**config.mk**
```make
export PLATFORM = asap7
export DESIGN_NAME = effect_sequencer
export DESIGN_NICKNAME = d
export VERILOG_FILES = /design/src/rtl/halloween_pkg.sv /design/src/rtl/effect_decode.sv /design/src/rtl/effect_sequencer.sv
export SDC_FILE = /design/constraint.sdc
export NUM_CORES = 1
export LEC_CHECK = 0
export BUFFER_PORTS_ARGS = -buffer_cell BUFx4_ASAP7_75t_R
export CAP_MARGIN = 10
export CORE_ASPECT_RATIO = 1.1
export CORE_MARGIN = 1
export CORE_UTILIZATION = 45
export CORNER = BC
export DETAILED_ROUTE_END_ITERATION = 7
export PLACE_DENSITY_LB_ADDON = 0.15
export SYNTH_ARGS = -nofsm -noshare
export SYNTH_HDL_FRONTEND = slang
export SYNTH_SLANG_ARGS = --single-unit
export TNS_END_PERCENT = 1
```
**constraint.sdc**
```tcl
# times in ps, capacitances in fF
create_clock -name clk -period 630 [get_ports clk]
set_clock_uncertainty 20 [all_clocks]
set_input_delay 31.5 -clock clk [delete_from_list [all_inputs] [get_ports clk]]
set_output_delay 31.5 -clock clk [all_outputs]
set_load 0.5 [all_outputs]
```
**src/rtl/halloween_pkg.sv**
```systemverilog
// Shared opcode, class, colour and state definitions for the decoration sequencer.
// Latency: n/a (declarations only).
// Backpressure: n/a.
package halloween_pkg;

  // Effect opcodes. Codes 0010, 0011, 0111, 1011 and 1111 are undefined.
  localparam logic [3:0] OP_ON        = 4'b0000;
  localparam logic [3:0] OP_RESET     = 4'b0001;
  localparam logic [3:0] OP_GREEN     = 4'b0100;
  localparam logic [3:0] OP_PURPLE    = 4'b0101;
  localparam logic [3:0] OP_ORANGE    = 4'b0110;
  localparam logic [3:0] OP_SCREAMING = 4'b1000;
  localparam logic [3:0] OP_CACKLING  = 4'b1001;
  localparam logic [3:0] OP_BOO       = 4'b1010;
  localparam logic [3:0] OP_WAVEHANDS = 4'b1100;
  localparam logic [3:0] OP_MOVEJAW   = 4'b1101;
  localparam logic [3:0] OP_FOG       = 4'b1110;

  // The opcode class is simply the top two opcode bits.
  typedef enum logic [1:0] {
    CLS_SYS   = 2'b00,
    CLS_COLOR = 2'b01,
    CLS_SOUND = 2'b10,
    CLS_MOVE  = 2'b11
  } op_class_e;

  typedef enum logic [1:0] {
    COL_NONE   = 2'b00,
    COL_GREEN  = 2'b01,
    COL_PURPLE = 2'b10,
    COL_ORANGE = 2'b11
  } color_e;

  typedef enum logic {
    ST_IDLE = 1'b0,
    ST_RUN  = 1'b1
  } state_e;

  function automatic logic op_is_legal(input logic [3:0] op);
    logic ok;
    case (op)
      OP_ON, OP_RESET, OP_GREEN, OP_PURPLE, OP_ORANGE,
      OP_SCREAMING, OP_CACKLING, OP_BOO,
      OP_WAVEHANDS, OP_MOVEJAW, OP_FOG: ok = 1'b1;
      default:                          ok = 1'b0;
    endcase
    return ok;
  endfunction

endpackage

```
**src/rtl/effect_decode.sv**
```systemverilog
// Opcode decoder: one-hot, class, colour code and illegal flag for one 4-bit opcode.
// Latency: purely combinational, zero cycles.
// Backpressure: none.
// Ports: op (in, 4) opcode; onehot (out, 16) 1<<op; op_class (out) top-bit class;
//        color_code (out) colour for legal colour ops else NONE; illegal (out) undefined opcode.
module effect_decode
  import halloween_pkg::*;
(
  input  logic [3:0]  op,
  output logic [15:0] onehot,
  output op_class_e   op_class,
  output color_e      color_code,
  output logic        illegal
);

  always_comb begin
    onehot     = 16'h1 << op;
    op_class   = op_class_e'(op[3:2]);
    illegal    = !op_is_legal(op);
    color_code = COL_NONE;
    // GREEN/PURPLE/ORANGE are 0100/0101/0110, so the colour is low bits + 1.
    if (op_class == CLS_COLOR && !illegal) begin
      color_code = color_e'(op[1:0] + 2'd1);
    end
  end

endmodule

```
**src/rtl/effect_sequencer.sv**
```systemverilog
// Steps through a latched NCH-entry opcode program, DWELL clocks per step, driving effects.
// Latency: outputs are combinational from registered state (cur_op valid the cycle after start).
// Backpressure: none; start/stop are levels sampled every clock, start ignored while busy.
// Ports: clk, rst_n (async active-low); start, stop, prog[NCH*4] in;
//        busy, step_idx, cur_op, dec_out, color, sound_pulse, move_active, wrap, illegal out.
module effect_sequencer
  import halloween_pkg::*;
#(
  parameter  int NCH   = 4,
  parameter  int DWELL = 1,
  localparam int SW    = $clog2(NCH)
) (
  input  logic            clk,
  input  logic            rst_n,
  input  logic            start,
  input  logic            stop,
  input  logic [NCH*4-1:0] prog,
  output logic            busy,
  output logic [SW-1:0]   step_idx,
  output logic [3:0]      cur_op,
  output logic [15:0]     dec_out,
  output color_e          color,
  output logic            sound_pulse,
  output logic            move_active,
  output logic            wrap,
  output logic            illegal
);

  localparam int CW = (DWELL > 1) ? $clog2(DWELL) : 1;

  state_e           state_q, state_d;
  logic [NCH*4-1:0] prog_q,  prog_d;
  logic [SW-1:0]    step_q,  step_d;
  logic [CW-1:0]    cnt_q,   cnt_d;
  color_e           color_q, color_d;

  logic             run;
  logic             first_cyc;
  logic             last_cyc;
  logic [15:0]      op_onehot;
  op_class_e        op_class;
  color_e           op_color;
  logic             op_illegal;

  assign run       = (state_q == ST_RUN);
  assign first_cyc = (cnt_q == '0);
  assign last_cyc  = (cnt_q == CW'(DWELL - 1));
  // Gated so IDLE shows 0000 rather than the stale latched entry.
  assign cur_op    = run ? prog_q[{step_q, 2'b00} +: 4] : 4'h0;

  effect_decode u_decode (
    .op         (cur_op),
    .onehot     (op_onehot),
    .op_class   (op_class),
    .color_code (op_color),
    .illegal    (op_illegal)
  );

  // Pulses are suppressed in a stop cycle; undefined opcodes behave as no-ops.
  always_comb begin
    busy        = run;
    step_idx    = step_q;
    color       = color_q;
    dec_out     = run ? op_onehot : 16'h0;
    sound_pulse = run && first_cyc && !stop && (op_class == CLS_SOUND) && !op_illegal;
    illegal     = run && first_cyc && !stop && op_illegal;
    move_active = run && (op_class == CLS_MOVE) && !op_illegal;
    wrap        = run && last_cyc && !stop && (cur_op != OP_RESET) &&
                  (step_q == SW'(NCH - 1));
  end

  always_comb begin
    state_d = state_q;
    prog_d  = prog_q;
    step_d  = step_q;
    cnt_d   = cnt_q;
    color_d = color_q;
    case (state_q)
      ST_IDLE: begin
        // An all-zero program is treated as "nothing loaded".
        if (start && (prog != '0)) begin
          state_d = ST_RUN;
          prog_d  = prog;
          step_d  = '0;
          cnt_d   = '0;
          color_d = COL_NONE;
        end
      end
      ST_RUN: begin
        if (stop) begin
          // Stop takes priority over any step end in the same cycle.
          state_d = ST_IDLE;
          step_d  = '0;
          cnt_d   = '0;
          color_d = COL_NONE;
        end else begin
          if (first_cyc && (op_color != COL_NONE)) begin
            color_d = op_color;
          end
          if (last_cyc) begin
            cnt_d = '0;
            if (cur_op == OP_RESET) begin
              step_d  = '0;
              color_d = COL_NONE;
            end else if (step_q == SW'(NCH - 1)) begin
              step_d = '0;
            end else begin
              step_d = step_q + 1'b1;
            end
          end else begin
            cnt_d = cnt_q + 1'b1;
          end
        end
      end
      default: state_d = ST_IDLE;
    endcase
  end

  always_ff @(posedge clk or negedge rst_n) begin
    if (!rst_n) begin
      state_q <= ST_IDLE;
      prog_q  <= '0;
      step_q  <= '0;
      cnt_q   <= '0;
      color_q <= COL_NONE;
    end else begin
      state_q <= state_d;
      prog_q  <= prog_d;
      step_q  <= step_d;
      cnt_q   <= cnt_d;
      color_q <= color_d;
    end
  end

endmodule
```
==> results of run 1 <==
## layout by cell type, fill, tap and decap left out
master                   netlist  final
BUFx2_ASAP7_75t_R              0     22
AO21x1_ASAP7_75t_R             5      5
NOR2x1_ASAP7_75t_R             7      7
AND4x1_ASAP7_75t_R             1      1
OA31x2_ASAP7_75t_R             1      1
DFFASRHQNx1_ASAP7_75t_R       21     21
BUFx12_ASAP7_75t_R             0      1
INVx1_ASAP7_75t_R             14     14
OR4x1_ASAP7_75t_R              3      3
INVx2_ASAP7_75t_R              1      1
NAND2x1_ASAP7_75t_R           28     28
AND2x2_ASAP7_75t_R            15     15
OR5x1_ASAP7_75t_R              2      2
OR3x1_ASAP7_75t_R              1      1
AND5x1_ASAP7_75t_R             1      1
OAI21x1_ASAP7_75t_R            1      1
OA21x2_ASAP7_75t_R            18     18
AND3x1_ASAP7_75t_R            14     14
BUFx4_ASAP7_75t_R              0     48
OR2x2_ASAP7_75t_R              4      4
OA211x2_ASAP7_75t_R            9      9
AO221x1_ASAP7_75t_R            1      1
NOR2x2_ASAP7_75t_R             2      2
XNOR2x2_ASAP7_75t_R            1      1
TIEHIx1_ASAP7_75t_R            1     21
AO32x1_ASAP7_75t_R             1      1
## worst paths after layout
check / end / cells after the start
worst max-delay path: sound_pulse / 7
worst min-delay path: prog_q[10] / 3
worst max register to register: step_idx[1] / 6
worst min register to register: prog_q[13] / 2
max in group asynchronous: prog_q[0] / 3
min in group asynchronous: color[1] / 3
## metal layers
layer / part of all wire (%) / GRT usage (%)
M2: 33 / 14.9
M3: 52 / 15.3
M4: 11 / 2.88
M5: 3.6 / 2.22
M6: 0 / 0
M7: 0 / 0
## sequential cells by signal (all words and copies together) (netlist names)
register  flops
step_idx      2
busy          1
color         2
prog_q       16
## worst min-delay path: stages
cell and delay [ps]:
BUFx2_ASAP7_75t_R 10, BUFx4_ASAP7_75t_R 17, OA21x2_ASAP7_75t_R 16
## per-stage QoR
step / hold WS [ps] / area (um^2) / util, % / worst slack, ps / total power [mW]
detailed placement: 20.2 / 27.1 / 60.1 / 355 / 0.213
finish: 5.25 / 29.0 / 64.2 / 313 / 0.246
global route: 4.07 / 29.0 / 64.2 / 304 / 0.255
CTS: 4.54 / 29.0 / 64.2 / 313 / 0.248
global placement: 20.7 / 27.1 / 60.1 / 359 / 0.211
floorplan: -5.40 / 21.7 / - / 402 / 0.187
## cell families (layout without fill, tap and decap cells)
logic type | after synthesis | after routing | synth area share, %
AO/OA/AOI/OAI | 36 | 36 | 18.8
XOR/XNOR | 1 | 1 | 0.769
buffers and inverters | 22 | 86 | 8.11
flip-flops | 21 | 21 | 38.2
other | 1 | 21 | 0.210
AND/OR/NAND/NOR | 78 | 78 | 34.0
## area by class of cell
type                    instances  area [um^2]
multi-input cells             115         11.2
tie cells                      21        0.919
inverters                      15        0.671
well taps                      52         1.52
repair buffers                 67         6.28
clock buffers                   4        0.452
fillers                       249         16.1
flip-flops and latches         21         7.96
## synthesized netlist by cell type
cell	instances	area share, %
NOR2x1_ASAP7_75t_R	7	2.9
OA211x2_ASAP7_75t_R	9	5.0
BUFx4f_ASAP7_75t_R	2	1.1
OR4x1_ASAP7_75t_R	3	1.5
DFFASRHQNx1_ASAP7_75t_R	21	38
OR3x1_ASAP7_75t_R	1	0.42
AO21x1_ASAP7_75t_R	5	2.1
NOR2x2_ASAP7_75t_R	2	1.4
AND5x1_ASAP7_75t_R	1	0.56
AO221x1_ASAP7_75t_R	1	0.70
BUFx3_ASAP7_75t_R	3	1.3
OA21x2_ASAP7_75t_R	18	8.8
AND4x1_ASAP7_75t_R	1	0.49
INVx2_ASAP7_75t_R	1	0.28
OR5x1_ASAP7_75t_R	2	1.1
TIEHIx1_ASAP7_75t_R	1	0.21
AND2x2_ASAP7_75t_R	15	6.3
NAND2x1_ASAP7_75t_R	28	12
BUFx12f_ASAP7_75t_R	2	2.5
INVx1_ASAP7_75t_R	14	2.9
XNOR2x2_ASAP7_75t_R	1	0.77
OA31x2_ASAP7_75t_R	1	1.0
AND3x1_ASAP7_75t_R	14	5.9
AO32x1_ASAP7_75t_R	1	0.56
OAI21x1_ASAP7_75t_R	1	0.56
OR2x2_ASAP7_75t_R	4	1.7
## power by group
group	total (mW)	switching, mW	internal (mW)
Combinational	0.138	0.0619	0.0758
Clock	0.0329	0.0157	0.0172
Sequential	0.0758	0.0165	0.0593
Total	0.246	0.0941	0.152
==> metrics.log, run 1 <==
[metrics] required time of the worst setup path: 579 ps
[metrics] Tmin final: 317 ps
[metrics] final setup fails: 0
[metrics] placement row count: 26
[metrics] CP delay by family, top: simple AND/OR/NAND/NOR gates
[metrics] clock tree from TritonCTS: done
[metrics] GRT Util Overall: 7.28%
[metrics] worst path bufs/invs: 1
[metrics] portion of the post-synthesis area used by sequential elements: 38.2%
[metrics] maximum capacitance violations: 0
[metrics] area of the mapped netlist: 20.9 um^2
[metrics] number of synthesis warnings: 1
[metrics] drt pass-1 iters: 3
[metrics] I/O pin count: 49
[metrics] die width: 8.49 um
[metrics] Bufs on Longest Clock Path: 2
[metrics] maximum number of pins on one net before global-route repair: 34
[metrics] worst min path class: input port to register
[metrics] clock buffers created by TritonCTS: 3
[metrics] Floorplan Core Area: 45.1 um^2
[metrics] Setup Total Neg Slack: 0 ps
[metrics] diodes inserted: 0
[metrics] Post-CTS Hold Fix Bufs: 19
[metrics] M3 WL: 228 um
[metrics] final standard cell count with taps included and fillers excluded: 295
[metrics] buffers added on ports: 48
[metrics] worst-path maximum fanout: 18
[metrics] leftover overflow at the end of global routing: 0
[metrics] number of placed cells counting well taps: 272
[metrics] count of different cell masters after synthesis: 26
[metrics] final net count: 264
[metrics] start-to-end type of the worst setup path: register to output pin
[metrics] crit-path max cell delay: 87 ps
[metrics] CP Data Arrival Time: 265 ps
[metrics] RSZ-0062 raised after global routing: no
[metrics] final HPWL from detailed placement: 358 um
[metrics] detail-routed net length per standard cell: 1.49 um
[metrics] global placement routability congestion: 0.508
[metrics] headroom to the max-slew limit: 65.8%
[metrics] run status: completed
[metrics] count of mapped cells out of synthesis: 159
[metrics] Vias/cell: 5.77
[metrics] die height: 9.14 um
[metrics] quantity of gates resized following cts: 0
[metrics] Die Footprint: 77.6 um^2
[metrics] hold wc startpoint: prog[10]
[metrics] startpoint of the lowest-slack register-to-register path: step_idx[1]
[metrics] wire length of the first global-routing pass: 734 um
[metrics] final hold viol count: 0
[metrics] synthesized area per cell: 0.131 um^2
[metrics] clock insertion delay at the later pin of the skew report: 34 ps
[metrics] count of antenna-violating nets left after detailed routing: 0
[metrics] clock net sink count: 21
[metrics] Max rail drop VDD: 0.00189 V
[metrics] number of buffers inserted by post-CTS setup repair: 0
[metrics] fraction of layout cells with a size suffix above 1: 50.2%
[metrics] Clock Tree Root: BUFx2_ASAP7_75t_R
[metrics] power density of the placed cells: 8510 nW/um^2
[metrics] violation count after the first detailed-routing iteration: 36
[metrics] Cell Chain, Critical Path: NAND2x1 > OA211x2 > NOR2x1 > NOR2x2 > AND2x2 > AND3x1 > BUFx4
[metrics] wire length the detailed router placed on M2: 147 um
[metrics] Crit. Startpoint: step_idx[1]
[metrics] Slowest cell on crit path: DFFASRHQNx1_ASAP7_75t_R
[metrics] Final Routed Wirelength: 440 um
[metrics] slack of the worst reg-to-reg path: 379 ps
[metrics] DRC errors left: 0
[metrics] Tcrit/Tclk final: 50.3%
[metrics] Worst-Margin Slew: 110 ps
[metrics] routed length on M4: 47 um
[metrics] sort of element at the end of the critical path: output pin
[metrics] via count of the first global-routing pass: 1700
[metrics] post-synthesis register bit count: 21
[metrics] clock edge transition at the registers on the reported setup and hold paths: 28 ps
[metrics] total vias in the final route: 1702
[metrics] LEAKAGE: 16.4 nW
[metrics] achievable frequency: 3160 MHz
[metrics] Initial Util: 46.3%
[metrics] Synth-to-Final Area Change: 38.9%
[metrics] Startpoint Class: register
[metrics] H-Tree Depth: 1
[metrics] Final Max Slew Viols: 0
No activity file was read; power rests on OpenSTA's default activity.
==> inputs of run 2 (changes only) <==
--- a/config.mk
+++ b/config.mk
@@ -5,6 +5,7 @@
 export SDC_FILE = /design/constraint.sdc
 export NUM_CORES = 1
 export LEC_CHECK = 0
+export ABC_AREA = 1
 export BUFFER_PORTS_ARGS = -buffer_cell BUFx4_ASAP7_75t_R
 export CAP_MARGIN = 10
 export CORE_ASPECT_RATIO = 1.1
==> constraint.sdc (replaced) <==
# times in ps, capacitances in fF
create_clock -name clk -period 280 [get_ports clk]
set_clock_uncertainty 20 [all_clocks]
set_input_delay 14 -clock clk [delete_from_list [all_inputs] [get_ports clk]]
set_output_delay 14 -clock clk [all_outputs]
set_load 0.5 [all_outputs]
==> metrics.log, run 2 <==
[metrics] run status: completed (unchanged)
[metrics] achievable frequency: 3660 MHz
[metrics] power density of the placed cells: 20500 nW/um^2 (was 8510 nW/um^2)
[metrics] Final Routed Wirelength: 477 um (was 440 um)
[metrics] total vias in the final route: 1863 (was 1702)
[metrics] ys async rst share: 100% (unchanged)
[metrics] area of the mapped netlist: 22.7 um^2 (was 20.9 um^2)
[metrics] final net count: 323 (was 264)
[metrics] portion of the post-synthesis area used by sequential elements: 35.1% (was 38.2%)
[metrics] Initial Util: 46.5% (was 46.3%)
[metrics] violation count after the first detailed-routing iteration: 27 (was 36)
[metrics] synthesized area per cell: 0.128 um^2 (was 0.131 um^2)
[metrics] clock net sink count: 21 (unchanged)
[metrics] I/O pin count: 49 (unchanged)
[metrics] required time of the worst setup path: 246 ps (was 579 ps)
[metrics] Largest register FFs: 16 (unchanged)
[metrics] drt pass-1 iters: 2 (was 3)
[metrics] primary flip-flop cell chosen by synthesis mapping: DFFASRHQNx1_ASAP7_75t_R (unchanged)
[metrics] Final Max Slew Viols: 0 (unchanged)
[metrics] maximum number of pins on one net before global-route repair: 34 (unchanged)
[metrics] register ranked first by flip-flop count: prog_q (unchanged)
[metrics] Tmin final: 273 ps
[metrics] ranking of synthesized cells by instance count: 30 x NOR2x1_ASAP7_75t_R, 27 x NAND2x1_ASAP7_75t_R, 21 x DFFASRHQNx1_ASAP7_75t_R (was 28 x NAND2x1_ASAP7_75t_R, 21 x DFFASRHQNx1_ASAP7_75t_R, 18 x OA21x2_ASAP7_75t_R)
[metrics] worst-path maximum fanout: 5 (was 18)
[metrics] RSZ-0062 raised after global routing: yes (was no)
[metrics] Max rail drop VDD: 0.00433 V (was 0.00189 V)
[metrics] total power consumption of the routed design: 0.705 mW (was 0.246 mW)
[metrics] Synth area leader: DFFASRHQNx1_ASAP7_75t_R (unchanged)
[metrics] H-Tree Depth: 1 (unchanged)
[metrics] maximum capacitance violations: 0 (unchanged)
[metrics] Bufs on Longest Clock Path: 2 (unchanged)
[metrics] GRT Util Overall: 7.59% (was 7.28%)
[metrics] via count of the first global-routing pass: 1802 (was 1700)
[metrics] most frequent cells in the layout: 54 x BUFx2_ASAP7_75t_R, 48 x BUFx4_ASAP7_75t_R, 30 x NOR2x1_ASAP7_75t_R (was 48 x BUFx4_ASAP7_75t_R, 28 x NAND2x1_ASAP7_75t_R, 22 x BUFx2_ASAP7_75t_R)
[metrics] detail-routed net length per standard cell: 1.34 um (was 1.49 um)
[metrics] final setup fails: 0 (unchanged)
[metrics] most common cell in the netlist: NOR2x1_ASAP7_75t_R (was NAND2x1_ASAP7_75t_R)
[metrics] Floorplan Core Area: 48.8 um^2 (was 45.1 um^2)
[metrics] clock insertion delay at the later pin of the skew report: 35 ps (was 34 ps)
[metrics] DRC errors left: 0 (unchanged)
[metrics] buffers added on ports: 48 (unchanged)
[metrics] LEAKAGE: 19.2 nW (was 16.4 nW)
[metrics] post-synthesis register bit count: 21 (unchanged)
[metrics] clock edge transition at the registers on the reported setup and hold paths: 28 ps (about the same)
[metrics] diodes inserted: 0 (unchanged)
[metrics] number of fillers in the final layout: 286 (was 249)
[metrics] top area cells in the synthesized netlist: DFFASRHQNx1_ASAP7_75t_R 35%, NOR2x1_ASAP7_75t_R 12%, NAND2x1_ASAP7_75t_R 10% (was DFFASRHQNx1_ASAP7_75t_R 38%, NAND2x1_ASAP7_75t_R 12%, OA21x2_ASAP7_75t_R 8.8%)
[metrics] count of antenna-violating nets left after detailed routing: 0 (unchanged)
[metrics] clock tree from TritonCTS: done (unchanged)
[metrics] Tcrit/Tclk final: 97.7%
[metrics] wire length of the first global-routing pass: 813 um (was 734 um)
[metrics] Synth-to-Final Area Change: 51.4% (was 38.9%)
[metrics] global placement routability congestion: 0.512 (was 0.508)
[metrics] clock buffers created by TritonCTS: 3 (unchanged)
[metrics] Startpoint Class: register (unchanged)
[metrics] placement row count: 27 (was 26)
[metrics] worst min path class: input port to register (unchanged)
[metrics] count of different cell masters after synthesis: 25 (was 26)
[metrics] start-to-end type of the worst setup path: register to output pin (unchanged)
[metrics] CP Data Arrival Time: 239 ps (was 265 ps)
[metrics] headroom to the max-slew limit: 73.2% (was 65.8%)
[metrics] top cell type's share of synthesized area: 35.1% (was 38.2%)
[metrics] Clock Tree Root: BUFx2_ASAP7_75t_R (unchanged)
[metrics] sort of element at the end of the critical path: output pin (unchanged)
[metrics] number of synthesis warnings: 1 (unchanged)
[metrics] final HPWL from detailed placement: 375 um (was 358 um)
[metrics] leftover overflow at the end of global routing: 0 (unchanged)
[metrics] Worst-Margin Slew: 85.7 ps (was 110 ps)
[metrics] fraction of layout cells with a size suffix above 1: 51.3% (was 50.2%)
[metrics] count of mapped cells out of synthesis: 177 (was 159)
[metrics] Vias/cell: 5.23 (was 5.77)
[metrics] die height: 9.45 um (was 9.14 um)
[metrics] Die Footprint: 82.9 um^2 (was 77.6 um^2)
[metrics] Setup Total Neg Slack: 0 ps (unchanged)
[metrics] die width: 8.77 um (was 8.49 um)
[metrics] final hold viol count: 0 (unchanged)
[metrics] most frequent standard cell in the layout excluding fill and tap cells: BUFx2_ASAP7_75t_R (was BUFx4_ASAP7_75t_R)
run 2: layer usage:
layer / GRT usage, % / share of wire [%] / wire length, um / vias to the layer above
M7: 0 / 0 / 0 / -
M1: - / - / - / 783
M2: 16.0 / 39 / 185 / 995
M5: 1.79 / 2.5 / 12 / 0
M6: 0 / 0 / 0 / 0
M3: 16.7 / 51 / 245 / 68
M4: 2.13 / 7.1 / 34 / 17
run 2: final timing paths:
path | from | endpoint | slack (ps) | depth (start not counted)
max | step_idx[1] | wrap | 7 | 7
min | prog[4] | prog_q[4] | 0.6 | 4
max reg2reg | step_idx[1] | color[1] | 45 | 10
min reg2reg | color[0] | color[0] | 19 | 1
max in group asynchronous | rst_n | color[0] | 220 | 4
min in group asynchronous | rst_n | prog_q[8] | 0.6 | 4
run 2: power by group:
| group | internal, mW | leakage, nW | switching, mW | total (mW) |
|---|---|---|---|---|
| Combinational | 0.224 | 16.4 | 0.244 | 0.468 |
| Clock | 0.0388 | 0.359 | 0.0356 | 0.0744 |
| Sequential | 0.135 | 2.51 | 0.0276 | 0.163 |
run 2: per-stage QoR:
step                hold WS [ps]  worst slack (ps)  utilization [%]  std cells  instance area [um^2]
finish                     0.565              6.55             70.4        356                  34.4
global route               0.249           -0.0706             70.4        356                  34.4
CTS                      0.00623              2.35             68.8        348                  33.6
detailed placement          1.97              39.0             60.5        295                  29.5
global placement            2.63              41.3             60.5        295                  29.5
floorplan                  -22.9              57.7                -        197                  23.6
run 2: kinds of logic (layout without fill, tap and decap cells):
| kind of cell | after synthesis | in the layout | share of synthesized area (%) |
|---|---|---|---|
| flops | 21 | 21 | 35.1 |
| other cells | 1 | 21 | 0.193 |
| buf+inv | 30 | 135 | 8.67 |
| compound gates | 41 | 41 | 20.3 |
| xor+xnor | 1 | 1 | 0.706 |
| simple gates | 83 | 83 | 35.1 |
run 2: layout make-up:
type                            instances  area [um^2]  area share (%)
Multi-Input combinational cell        125         12.8            37.2
Timing Repair Buffer                  108         9.52            27.7
Sequential cell                        21         7.96            23.2
Tap cell                               54         1.57            4.58
Inverter                               23         1.15            3.35
Tie cell                               21        0.919            2.67
Clock buffer                            4        0.452            1.32
run 2: what timing repair did:
action / in CTS / in global routing
setup buffers: 1 / 5
endpoints found under the hold margin: 42 / 3
setup endpoints to repair: 3 / 7
gates cloned: 0 / 0
hold buffers: 48 / 3
pin swaps: 1 / 1
resized for setup: 0 / 3
run 2: critical path, cell delays in order, from the launching register on:
cell,delay [ps]
DFFASRHQNx1_ASAP7_75t_R,64
BUFx3_ASAP7_75t_R,27
OAI21x1_ASAP7_75t_R,14
NAND2x1_ASAP7_75t_R,22
NOR2x2_ASAP7_75t_R,17
AOI21x1_ASAP7_75t_R,18
AND3x1_ASAP7_75t_R,22
BUFx4_ASAP7_75t_R,17
==> inputs of run 3 (changes only) <==
--- a/config.mk
+++ b/config.mk
@@ -8,9 +8,11 @@
 export ABC_AREA = 1
 export BUFFER_PORTS_ARGS = -buffer_cell BUFx4_ASAP7_75t_R
 export CAP_MARGIN = 10
+export CELL_PAD_IN_SITES_DETAIL_PLACEMENT = 1
+export CELL_PAD_IN_SITES_GLOBAL_PLACEMENT = 2
 export CORE_ASPECT_RATIO = 1.1
 export CORE_MARGIN = 1
-export CORE_UTILIZATION = 45
+export CORE_UTILIZATION = 30
 export CORNER = BC
 export DETAILED_ROUTE_END_ITERATION = 7
 export PLACE_DENSITY_LB_ADDON = 0.15
==> metrics.log, run 3 (synthesized netlist as in run 2, its figures left out) <==
[metrics] Tmin final: 270 ps (was 273 ps)
[metrics] total vias in the final route: 1850 (was 1863)
[metrics] clock insertion delay at the later pin of the skew report: 35 ps (about the same)
[metrics] CP Data Arrival Time: 236 ps (was 239 ps)
[metrics] count of antenna-violating nets left after detailed routing: 0 (unchanged)
[metrics] placement row count: 33 (was 27)
[metrics] diodes inserted: 0 (unchanged)
[metrics] M2 global-route usage: 12.8% (was 16.0%)
[metrics] total power consumption of the routed design: 0.683 mW (was 0.705 mW)
[metrics] clock edge transition at the registers on the reported setup and hold paths: 28 ps (about the same)
[metrics] clock tree from TritonCTS: done (unchanged)
[metrics] maximum capacitance violations: 0 (unchanged)
[metrics] share of the core filled with cells in the final layout: 47.1% (was 70.4%)
[metrics] GRT Util Overall: 6.21% (was 7.59%)
[metrics] RSZ-0062 raised after global routing: no (was yes)
[metrics] fraction of layout cells with a size suffix above 1: 51.6% (was 51.3%)
[metrics] Max rail drop VDD: 0.00326 V (was 0.00433 V)
[metrics] achievable frequency: 3700 MHz (was 3660 MHz)
[metrics] instance count along the most critical hold path: 4 (unchanged)
[metrics] Die Footprint: 115 um^2 (was 82.9 um^2)
[metrics] wire length the detailed router placed on M2: 226 um (was 185 um)
[metrics] H-Tree Depth: 1 (unchanged)
[metrics] violation count after the first detailed-routing iteration: 3 (was 27)
[metrics] final setup fails: 0 (unchanged)
[metrics] wire length of the first global-routing pass: 917 um (was 813 um)
[metrics] Slowest cell on crit path: DFFASRHQNx1_ASAP7_75t_R (unchanged)
[metrics] most frequent standard cell in the layout excluding fill and tap cells: BUFx2_ASAP7_75t_R (unchanged)
[metrics] LEAKAGE: 19.3 nW (was 19.2 nW)
[metrics] Vias/cell: 5.00 (was 5.23)
[metrics] maximum number of pins on one net before global-route repair: 22 (was 34)
[metrics] die width: 10.3 um (was 8.77 um)
[metrics] Final Max Slew Viols: 0 (unchanged)
[metrics] headroom to the max-slew limit: 77.5% (was 73.2%)
[metrics] routed length on M4: 25 um (was 34 um)
[metrics] Cell Chain, Critical Path: BUFx6f > BUFx6f > NAND2x2 > AOI21x1 > OAI21x1 > NOR2x2 > AOI21x1 > AND3x1 > BUFx4 (was BUFx3 > OAI21x1 > NAND2x1 > NOR2x2 > AOI21x1 > AND3x1 > BUFx4)
[metrics] Worst-Margin Slew: 71.8 ps (was 85.7 ps)
[metrics] M3 track utilization from global routing: 13.8% (was 16.7%)
[metrics] Clock Tree Root: BUFx2_ASAP7_75t_R (unchanged)
[metrics] final hold viol count: 0 (unchanged)
[metrics] most frequent cells in the layout: 56 x BUFx2_ASAP7_75t_R, 48 x BUFx4_ASAP7_75t_R, 30 x NOR2x1_ASAP7_75t_R (was 54 x BUFx2_ASAP7_75t_R, 48 x BUFx4_ASAP7_75t_R, 30 x NOR2x1_ASAP7_75t_R)
[metrics] global route hottest layer: M3 (unchanged)
[metrics] register ranked first by flip-flop count: prog_q (unchanged)
[metrics] I/O pin count: 49 (unchanged)
[metrics] Initial Util: 30.8% (was 46.5%)
[metrics] GR Util M4: 1.63% (was 2.13%)
[metrics] detail-routed net length per standard cell: 1.48 um (was 1.34 um)
[metrics] Largest register FFs: 16 (unchanged)
[metrics] worst min path class: input port to register (unchanged)
[metrics] required time of the worst setup path: 246 ps (about the same)
[metrics] leftover overflow at the end of global routing: 0 (unchanged)
[metrics] power density of the placed cells: 19700 nW/um^2 (was 20500 nW/um^2)
[metrics] Final Routed Wirelength: 549 um (was 477 um)
[metrics] global placement routability congestion: 0.535 (was 0.512)
[metrics] clock buffers created by TritonCTS: 3 (unchanged)
[metrics] Bufs on Longest Clock Path: 2 (unchanged)
[metrics] run status: completed (unchanged)
[metrics] via count of the first global-routing pass: 1942 (was 1802)
[metrics] logic depth of the worst register-to-register path: 10 (unchanged)
[metrics] Startpoint Class: register (unchanged)
[metrics] DRC errors left: 0 (unchanged)
[metrics] worst-path maximum fanout: 7 (was 5)
[metrics] M3 WL: 280 um (was 245 um)
[metrics] Tcrit/Tclk final: 96.6% (was 97.7%)
[metrics] final net count: 325 (was 323)
[metrics] start-to-end type of the worst setup path: register to output pin (unchanged)
[metrics] Setup Total Neg Slack: 0 ps (unchanged)
[metrics] Synth-to-Final Area Change: 52.9% (was 51.4%)
[metrics] die height: 11.1 um (was 9.45 um)
[metrics] final HPWL from detailed placement: 437 um (was 375 um)
[metrics] clock net sink count: 21 (unchanged)
[metrics] Floorplan Core Area: 73.6 um^2 (was 48.8 um^2)
[metrics] sort of element at the end of the critical path: output pin (unchanged)
[metrics] crit-path max cell delay: 46 ps (was 64 ps)
[metrics] buffers added on ports: 48 (unchanged)
[metrics] drt pass-1 iters: 3 (was 2)
## run 3: cell types whose count changed in the layout (fill, tap and decap cells not counted)
cell                before  now
BUFx2_ASAP7_75t_R       54   56
BUFx12_ASAP7_75t_R       1    0
BUFx3_ASAP7_75t_R        7    8
INVx4_ASAP7_75t_R        0    1
INVx5_ASAP7_75t_R        1    0
## run 3: area by class of cell
cell class | instances | area, um^2
repair buffers | 110 | 9.68
clock buffers | 4 | 0.292
fillers | 548 | 38.9
flip-flops and latches | 21 | 7.96
multi-input cells | 125 | 12.8
tie cells | 21 | 0.919
well taps | 66 | 1.92
inverters | 23 | 1.14
## run 3: timing repair
action,in CTS,in global routing
setup endpoints to repair,13,5
endpoints found under the hold margin,42,3
setup buffers,2,3
gates resized for setup,0,2
pin swaps,1,0
hold buffers,49,3
## run 3: critical path, delay by kind of cell, from the launching register on
kind	cells	cell delay, ps
buffers and inverters	3	53
AO/OA/AOI/OAI	3	51
AND/OR/NAND/NOR	3	48
flip-flops	1	46
## run 3: final timing paths
| kind | from | to | slack (ps) |
|---|---|---|---|
| max | step_idx[0] | wrap | 10 |
| min | prog[13] | prog_q[13] | 0.3 |
| max reg2reg | step_idx[0] | color[1] | 63 |
| min reg2reg | color[1] | color[1] | 19 |
| max in group asynchronous | rst_n | step_idx[1] | 219 |
| min in group asynchronous | rst_n | prog_q[4] | 2 |
## run 3: power by group
group          switching [mW]  total [mW]  internal [mW]
combinational           0.244       0.466          0.222
sequential             0.0261       0.161          0.135
clock                  0.0359      0.0551         0.0192
## run 3: stage by stage
step	setup slack (ps)	hold slack [ps]	instance area, um^2	std cells
2_1_floorplan	57.7	-22.9	23.6	197
3_3_place_gp	28.7	2.32	30.0	309
3_5_place_dp	25.4	2.47	30.0	309
4_1_cts	1.95	0.124	34.1	364
5_1_grt	1.34	0.0818	34.7	370
6_report	9.63	0.299	34.7	370
## run 3: per-layer routing
| metal | vias up | share of wire [%] |
|---|---|---|
| M5 | 0 | 2.9 |
| M2 | 984 | 41 |
| M3 | 64 | 51 |
| M4 | 15 | 4.6 |
| M1 | 787 | - |
| M6 | 0 | 0 |
| M7 | - | 0 |
